<file path="config.mk">
export PLATFORM = asap7
export DESIGN_NAME = hazard_ctrl
export DESIGN_NICKNAME = d
export VERILOG_FILES = /design/src/rtl/hazard_ctrl.sv
export SDC_FILE = /design/constraint.sdc
export NUM_CORES = 1
export LEC_CHECK = 0
export ABC_AREA = 1
export BUFFER_PORTS_ARGS = -buffer_cell BUFx2_ASAP7_75t_R
export CAP_MARGIN = 0
export CORE_UTILIZATION = 39
export CORNER = BC
export CTS_CLUSTER_SIZE = 30
export DETAILED_ROUTE_END_ITERATION = 6
export PLACE_DENSITY = 0.61
export SETUP_SLACK_MARGIN = 2.0
export SYNTH_ARGS = -nofsm -noshare
export SYNTH_HDL_FRONTEND = slang
export SYNTH_SLANG_ARGS = --single-unit
</file>
<file path="constraint.sdc">
# times in ps, capacitances in fF
create_clock -name clk -period 720 [get_ports clk]
set_clock_uncertainty 15 [all_clocks]
set_input_delay 144 -clock clk [delete_from_list [all_inputs] [get_ports clk]]
set_output_delay 144 -clock clk [all_outputs]
set_load 1 [all_outputs]
</file>
<file path="src/rtl/hazard_ctrl.sv">
// hazard_ctrl: five-stage pipeline hazard unit.
// Detects load-use hazards, applies EX redirects and freezes the pipe while
// data memory is busy. A memory access that never completes parks the block in
// TIMEOUT until reset. stall_cnt and flush_cnt are saturating event counters.
module hazard_ctrl #(
   parameter int WAIT_LIMIT = 256
) (
   input  logic        clk,
   input  logic        rstn,
   input  logic        ex_memread,
   input  logic [4:0]  ex_rdidx,
   input  logic [4:0]  id_r1idx,
   input  logic [4:0]  id_r2idx,
   input  logic        id_uses_r1,
   input  logic        id_uses_r2,
   input  logic        ex_redirect,
   input  logic        dmem_req,
   input  logic        dmem_ready,
   output logic        pc_en,
   output logic        ifid_en,
   output logic        ifid_clear,
   output logic        idex_en,
   output logic        idex_clear,
   output logic        exmem_en,
   output logic        memwb_en,
   output logic [1:0]  state,
   output logic        mem_timeout,
   output logic [31:0] stall_cnt,
   output logic [31:0] flush_cnt
);

   typedef enum logic [1:0] {
      ST_RUN      = 2'd0,
      ST_MEM_WAIT = 2'd1,
      ST_TIMEOUT  = 2'd2
   } state_t;

   // wait_cnt value seen during the WAIT_LIMIT-th consecutive stall cycle
   localparam logic [8:0] LAST_WAIT = 9'(WAIT_LIMIT - 1);

   state_t     state_q, state_nxt;
   logic [8:0] wait_q, wait_nxt;
   logic       lu_hazard;
   logic       mem_stall;
   logic       stall_evt;
   logic       flush_evt;

   // Hazard terms seen by the instructions currently in ID, EX and MEM.
   // A load into x0 never creates a dependency, and an operand the ID
   // instruction does not read cannot cause a stall.
   assign lu_hazard = ex_memread && (ex_rdidx != 5'd0) &&
                      ((id_uses_r1 && (id_r1idx == ex_rdidx)) ||
                       (id_uses_r2 && (id_r2idx == ex_rdidx)));
   assign mem_stall = dmem_req && !dmem_ready;

   // State and wait counter register.
   // NOTE: sequential state uses non-blocking (<=) so every flop samples
   // pre-edge values; combinational blocks below use blocking (=).
   always_ff @(posedge clk or negedge rstn) begin
      if (!rstn) begin
         state_q <= ST_RUN;
         wait_q  <= '0;
      end else begin
         state_q <= state_nxt;
         wait_q  <= wait_nxt;
      end
   end

   // Next-state logic: track consecutive memory-stall cycles, trap on limit.
   always_comb begin
      // NOTE: every variable gets a default before the case so no path
      // leaves it unassigned, which would otherwise infer a latch.
      state_nxt = state_q;
      wait_nxt  = wait_q;
      unique case (state_q)
         ST_RUN: begin
            if (mem_stall) begin
               state_nxt = ST_MEM_WAIT;
               wait_nxt  = 9'd1;
            end
         end
         ST_MEM_WAIT: begin
            if (!mem_stall) begin
               state_nxt = ST_RUN;
               wait_nxt  = '0;
            end else if (wait_q >= LAST_WAIT) begin
               state_nxt = ST_TIMEOUT;
            end else begin
               wait_nxt  = wait_q + 9'd1;
            end
         end
         ST_TIMEOUT: begin
            state_nxt = ST_TIMEOUT;
         end
         default: begin
            state_nxt = ST_RUN;
            wait_nxt  = '0;
         end
      endcase
   end

   // Pipeline-control outputs: zero-latency decode of state and inputs.
   // A redirect arriving during a memory stall is held off implicitly: EX is
   // frozen, so ex_redirect is still present in the first unstalled cycle.
   always_comb begin
      pc_en      = 1'b1;
      ifid_en    = 1'b1;
      ifid_clear = 1'b0;
      idex_en    = 1'b1;
      idex_clear = 1'b0;
      exmem_en   = 1'b1;
      memwb_en   = 1'b1;
      stall_evt  = 1'b0;
      flush_evt  = 1'b0;
      if (!rstn) begin
         // Hold the whole pipe and keep both front registers cleared in reset.
         pc_en      = 1'b0;
         ifid_en    = 1'b0;
         ifid_clear = 1'b1;
         idex_en    = 1'b0;
         idex_clear = 1'b1;
         exmem_en   = 1'b0;
         memwb_en   = 1'b0;
      end else if (state_q == ST_TIMEOUT) begin
         pc_en    = 1'b0;
         ifid_en  = 1'b0;
         idex_en  = 1'b0;
         exmem_en = 1'b0;
         memwb_en = 1'b0;
      end else if (mem_stall) begin
         pc_en     = 1'b0;
         ifid_en   = 1'b0;
         idex_en   = 1'b0;
         exmem_en  = 1'b0;
         memwb_en  = 1'b0;
         stall_evt = 1'b1;
      end else if (ex_redirect) begin
         ifid_clear = 1'b1;
         idex_clear = 1'b1;
         flush_evt  = 1'b1;
      end else if (lu_hazard) begin
         pc_en      = 1'b0;
         ifid_en    = 1'b0;
         idex_clear = 1'b1;
         stall_evt  = 1'b1;
      end
   end

   assign state       = state_q;
   assign mem_timeout = (state_q == ST_TIMEOUT);

   // Saturating stall and flush counters; frozen in TIMEOUT via the event terms.
   always_ff @(posedge clk or negedge rstn) begin
      if (!rstn) begin
         stall_cnt <= '0;
         flush_cnt <= '0;
      end else begin
         if (stall_evt && (stall_cnt != 32'hFFFF_FFFF)) begin
            stall_cnt <= stall_cnt + 32'd1;
         end
         if (flush_evt && (flush_cnt != 32'hFFFF_FFFF)) begin
            flush_cnt <= flush_cnt + 32'd1;
         end
      end
   end

endmodule

</file>
== Word-level counts from Yosys, hierarchy flattened ==
Index checks and enable logic that the tools add are counted.
Word-level totals
  bits in registers: 75
  bits in latches: 0
  bits in writable memories: 0
  ROM bits: 0
  bits of input ports: 23
  memories: 0
Operators by class
  add/subtract/negate cells: 3
  multiply operators: 0
  div/mod/pow operators: 0
  magnitude comparators: 1
  eq/ne operators: 9
  shift-type cells: 0
  mux-type cells: 30
  bitwise operators: 1
  reduce and logical (&&, ||, !) cells: 13
Operators with widths (number)
  $add A32 B1 Y32 const B: 2
  $ne A32 B32 Y1 const B: 2
  $mux W9: 3
  $pmux W9 S3: 1
  $mux W1: 22
  $eq A5 B5 Y1: 2
  $add A9 B1 Y9 const B: 1
  $ge A9 B8 Y1 const B: 1
  $logic_and A1 B1 Y1: 7
  $mux W2: 3
  $ne A3 B3 Y1 const B: 2
  $pmux W2 S3: 1
  $reduce_bool A5 Y1: 1
  $reduce_and A3 Y1: 1
  $eq A2 B1 Y1 const B: 1
  $eq A2 B2 Y1 const B: 1
  $logic_not A2 Y1: 1
  $ne A2 B2 Y1 const B: 1
  $reduce_and A2 Y1: 1
  $logic_not A1 Y1: 1
  $logic_or A1 B1 Y1: 1
  $not A1 Y1: 1

== Depth between registers and ports, before layout ==
Gate-level depths: netlist of run 1.
  word-level depth: 10
  gate-level depth with buffers: 10
  gate-level depth less buffers: 10

== Worst setup path after synthesis of run 1 ==
OpenSTA, ideal clock, no wires.
  path type: input port to output port
  start point: in id_r1idx[4]
  end point: out pc_en
  arrival: 277.7 ps
  required time: 561.0 ps
  slack: 283.3 ps
  stages on the path: 8
  path buffers: 2
  cell sequence: XNOR2x2 -> NAND2x1 -> NOR3x1 -> OAI21x1 -> OAI21x1 -> BUFx12f -> NOR2x1 -> BUFx2
On the way
  word-level cells in the longest chain between the ends: 9
RTL lines
  start, declared: RTL line 12  | input logic [4:0] id_r1idx,
  $eq A5 B5 Y1: RTL line 52  | ((id_uses_r1 && (id_r1idx == ex_rdidx)) ||
  $logic_and A1 B1 Y1: RTL line 52
  $logic_or A1 B1 Y1: RTL line 52
  $logic_and A1 B1 Y1: RTL line 51  | assign lu_hazard = ex_memread && (ex_rdidx != 5'd0) &&
  $mux W1 (5 in a row)
  end, declared: RTL line 19  | output logic pc_en,
No other way between the ends.

== Worst setup path after layout of run 1 ==
  start point: in rstn
  end point: out idex_clear
On the way
  word-level cells in the longest chain between the ends: 1
RTL lines
  start, declared: RTL line 9  | input logic rstn,
  $mux W1: RTL line 115  | if (!rstn) begin
  end, declared: RTL line 23  | output logic idex_clear,
No other way between the ends.

==> results of run 1 <==
-- registers in the layout, indices dropped and copies added (netlist names) --
signal,count
wait_q,9
state,2
flush_cnt,32
stall_cnt,32
-- layer usage --
layer	vias to the layer above	global-route usage, %
M7	-	0
M6	0	0
M5	0	1.895
M4	62	2.848
M3	217	13.38
M2	2959	16.28
M1	2169	-
-- placed cells by master (no fill, tap or decap), types with 4 or more instances in the layout --
cell type    count
AND2x2          21
AND3x1          28
AND4x1           9
AO21x1           8
AOI21x1         21
BUFx2           98
BUFx4            9
DFFASRHQNx1     75
INVx1           85
INVx2           11
NAND2x1         97
NAND2x2         19
NAND3x1         34
NOR2x1          77
NOR2x2           7
NOR3x1           7
OA21x2           4
OAI21x1         25
TIEHIx1         75
XNOR2x2         10
XOR2x2          47
-- Yosys cell counts --
master / number / area, um2
AND2x2: 21 / 1.837
AND2x4: 1 / 0.1458
AND3x1: 28 / 2.449
AND3x2: 1 / 0.1021
AND4x1: 9 / 0.9185
AND4x2: 1 / 0.1166
AND5x1: 1 / 0.1166
AO21x1: 8 / 0.6998
AO21x2: 2 / 0.2041
AOI211x1: 1 / 0.1750
AOI21x1: 21 / 2.449
BUFx12f: 4 / 1.050
BUFx16f: 2 / 0.6415
BUFx2: 4 / 0.2916
BUFx4f: 1 / 0.1166
BUFx6f: 4 / 0.5832
BUFx8: 1 / 0.1750
DFFASRHQNx1: 75 / 28.43
INVx1: 85 / 3.718
INVx2: 11 / 0.6415
INVx3: 1 / 0.07290
INVx4: 2 / 0.1750
INVx5: 1 / 0.1021
NAND2x1: 97 / 8.486
NAND2x2: 19 / 2.770
NAND3x1: 34 / 5.453
NAND3x2: 1 / 0.2916
NOR2x1: 77 / 6.736
NOR2x2: 7 / 1.021
NOR3x1: 7 / 1.123
OA21x2: 4 / 0.4082
OAI21x1: 25 / 2.916
OR3x1: 1 / 0.08748
OR4x1: 3 / 0.3062
OR4x2: 1 / 0.1166
TIEHIx1: 1 / 0.04374
XNOR2x2: 10 / 1.604
XOR2x1: 1 / 0.1750
XOR2x2: 47 / 7.538
-- through the flow --
step                      instances  instance area [um2]
final                           900                96.80
after global routing            900                96.80
after CTS                       900                96.80
after detailed placement        885                95.08
after global placement          885                95.08
after floorplan                 694                87.52
-- power by group --
group / switching (mW) / internal (mW) / leakage [nW]
registers: 0.0215 / 0.128 / 7.89
clock network: 0.0546 / 0.0558 / 1.35
logic: 0.0699 / 0.0638 / 41.9
total: 0.146 / 0.248 / 51.2
-- worst max-delay path, stage by stage --
cell and delay (ps):
BUFx2 41, OAI21x1 35, NOR2x2 20, AND2x4 26
INVx2 14, NAND2x1 12, AO21x1 15, BUFx2 14
-- worst paths after layout --
path | from | to | slack [ps] | cells past startpoint
setup / recovery | rstn | idex_clear | 234 | 8
hold / removal | wait_q[6] | wait_q[6] | 23 | 1
setup reg to reg | stall_cnt[0] | stall_cnt[0] | 359 | 9
hold reg to reg | wait_q[6] | wait_q[6] | 23 | 1
max in group asynchronous | rstn | stall_cnt[8] | 501 | 2
min in group asynchronous | rstn | flush_cnt[21] | 92 | 1
-- logic make-up after synthesis --
group	synth area share, %
AO/OA/AOI/OAI	8.130
other	0.05189
buffers and inverters	8.978
XOR/XNOR	11.05
flip-flops	33.73
AND/OR/NAND/NOR	38.06
-- final cells by class --
class,count,area [um2]
tie,75,3.281
tap,108,3.149
timing repair buffer,99,7.261
inverter,100,4.709
sequential,75,28.43
clock buffer,14,1.648
multi-input combinational,428,48.25
fill,1171,116.6
clock inverter,1,0.07290
==> results.cfg, run 1 <==
[run_status]
status = finished clean

[route]
wl_m4_um = 121
dr.max_layer_used = M5
drt_iter0_drc = 101
routed-wl-m3_um = 725
wl_m2_um = 661
num_vias = 5407
via_per_inst = 6.008
drt_first_pass_iters = 3
wl_per_cell_um = 1.724
routed_wirelength_mm = 1.552
drc = 0
ant_nets = 0

[critical_path]
cp_max_fo = 24
critPathKind = in2out
worstSetupStartpointType = input port
crit_path_end_kind = output pin
worstPathRequired_ps = 561
cp_data_arrival_time_ps = 327

[sta]
fin_crit_sh_pct = 67.51
max_clock_freq_mhz = 2057
hold_viol = 0
layout_min_cycle_time_ps = 486.0
hold_ws_ps = 23.13
rsz0062_at_grt = no
layout_setup_ws_ps = 234.0
worst_pin_slew_ps = 166.2
drv_slew = 0
finalSetupTns_ps = 0
relSlewSlack_pct = 48.06
setup_viol = 0

[worst_hold_path]
hp-class = reg2reg

[clocking]
cts_buffer_depth = 2
cts-buffers-inserted = 9
clock_sinks = 75
holdBufCountCts = 0
cts_tree = built
post-cts-setup-buffer-count = 0
clk_latency_ps = 48
root_buffer = BUFx4
path_clk_slew_ps = 17
h-tree-depth = 3
cts_resized = 0

[layout]
area_delta_synth_final_pct = 14.84
nNetsFinal = 811
utilization_pct = 45.37
drive_gt1_share_pct = 30.81
num_antenna_cells = 0

[die]
die_h_um = 16.70
io_pins = 97
start_util_pct = 39.50
dieArea_um2 = 278.9
die_x_um = 16.70
core_um2 = 213.4
fp-row-count = 54

[power]
power_uw = 393.6
cellPowerDensity_nw_per_um2 = 4066
ir_drop_mv = 1.178
leakagePower_nw = 51.18

[run]
drv_cap = 0

[placement]
pre_cts_ws_ps = 232.7
portBuffers = 96
routabilityCongestion = 0.5447
dp_hpwl_mm = 1.205

[yosys]
synth.avg_cell_area_um2 = 0.1359
yosys.cell_types.count = 39
yosys_warnings = 1
yosysSeqAreaShare_pct = 33.73
syn_inst = 620
netlist_area_um2 = 84.29
synth_seq_cells = 75

[global_route]
grt_pass1_vias = 5159
grt_pass1_wl_mm = 2.543
grt.total_usage_pct = 7.011
grt_max_degree = 55
overflow = 0
(Power assumes the default switching activity.)
==> run 2, diff against run 1 <==
- PLACE_DENSITY: 0.61 -> 0.63
- clock period: 720 -> 433 ps (I/O delays scaled with it)
==> run 2 against run 1 <==
  * Flip-flop and latch count stayed put
  * First-iteration DRC count is 13% lower
  * Cell area is 0.14% higher
  * Critical endpoint unchanged
  * Largest power group unchanged
  * Highest routed layer unchanged
==> results.cfg, run 2 (synthesis results as in run 1) <==
[placement]
pre_cts_ws_ps = 102.6
portBuffers = 96
dp_hpwl_mm = 1.195
routabilityCongestion = 0.5489

[die]
die_h_um = 16.70
io_pins = 97
die_x_um = 16.70
start_util_pct = 39.50
fp-row-count = 54
core_um2 = 213.4
dieArea_um2 = 278.9

[critical_path]
cp_data_arrival_time_ps = 239
worstPathRequired_ps = 331
cp_max_fo = 16
crit_path_end_kind = output pin
critPathKind = reg2out
worstSetupStartpointType = register

[clocking]
root_buffer = BUFx4
post-cts-setup-buffer-count = 0
clock_sinks = 75
cts-buffers-inserted = 9
holdBufCountCts = 0
cts_tree = built
clk_latency_ps = 49
path_clk_slew_ps = 17
cts_buffer_depth = 2
cts_resized = 0
h-tree-depth = 3

[route]
drc = 0
num_vias = 5496
wl_per_cell_um = 1.720
via_per_inst = 6.093
routed_wirelength_mm = 1.551
drt_iter0_drc = 88
ant_nets = 0
drt_first_pass_iters = 3

[sta]
hold_viol = 0
max_clock_freq_mhz = 2936
layout_setup_ws_ps = 92.38
rsz0062_at_grt = no
fin_crit_sh_pct = 78.67
relSlewSlack_pct = 59.75
finalSetupTns_ps = 0
setup_viol = 0
layout_min_cycle_time_ps = 340.6
drv_slew = 0
worst_pin_slew_ps = 128.8

[worst_hold_path]
hp-class = reg2reg

[global_route]
grt.total_usage_pct = 7.021
grt_pass1_vias = 5093
overflow = 0
grt_max_degree = 76
grt_pass1_wl_mm = 2.552

[run]
drv_cap = 0

[layout]
nFillCells = 1208
reg_top3 = flush_cnt: 32 flops, stall_cnt: 32 flops, wait_q: 9 flops
final_common_cell = NAND2x1
num_antenna_cells = 0
drive_gt1_share_pct = 30.98
final_cell_mix = NAND2x1, BUFx2, INVx1, NOR2x1
area_delta_synth_final_pct = 15.00
nNetsFinal = 813

[power]
cellPowerDensity_nw_per_um2 = 6675
leakagePower_nw = 51.39
ir_drop_mv = 2.207

[run_status]
status = finished clean
-- run 2: final timing paths --
check | slack, ps | cells past startpoint | start | end
worst max-delay path | 92 | 7 | state[1] | idex_clear
worst min-delay path | 24 | 1 | wait_q[6] | wait_q[6]
worst max register to register | 134 | 9 | stall_cnt[0] | stall_cnt[5]
worst min register to register | 24 | 1 | wait_q[6] | wait_q[6]
max in group asynchronous | 318 | 2 | rstn | flush_cnt[10]
min in group asynchronous | 51 | 2 | rstn | wait_q[2]
-- run 2: cell type report --
cell class	count	area (um2)	area share (%)
Clock buffer	11	1.327	1.369
Sequential cell	75	28.43	29.33
Tie cell	75	3.281	3.384
Clock inverter	4	0.2916	0.3008
Inverter	100	4.709	4.859
Timing Repair Buffer	101	7.494	7.732
Multi-Input combinational cell	428	48.25	49.77
Tap cell	108	3.149	3.249
-- run 2: metrics by stage --
| stage | cells | total power [mW] | area [um2] | util, % | hold slack (ps) |
|---|---|---|---|---|---|
| after global placement | 887 | 0.4779 | 95.31 | 44.67 | 23.51 |
| after global routing | 902 | 0.6726 | 96.93 | 45.43 | 24.69 |
| after detailed placement | 887 | 0.4788 | 95.31 | 44.67 | 23.21 |
| final | 902 | 0.6470 | 96.93 | 45.43 | 24.15 |
| after CTS | 902 | 0.6536 | 96.93 | 45.43 | 23.90 |
| after floorplan | 694 | 0.4258 | 87.52 | - | 21.96 |
-- run 2: power breakdown --
part | switching (mW) | internal (mW)
clock | 0.0956 | 0.0802
sequential | 0.0358 | 0.213
combinational | 0.116 | 0.107
-- run 2: metal layers --
layer  wire, um  track usage [%]
M2          671            16.67
M5           39            1.793
M7            0                0
M3          715            13.15
M6            0                0
M4          124            2.876
-- run 2: worst max-delay path, cell delays in order (launching register included) --
cell and delay, ps:
DFFASRHQNx1 56, OAI21x1 31, NOR2x2 18, AND2x4 27, INVx2 15, NAND2x1 10, AO21x1 17, BUFx2 14
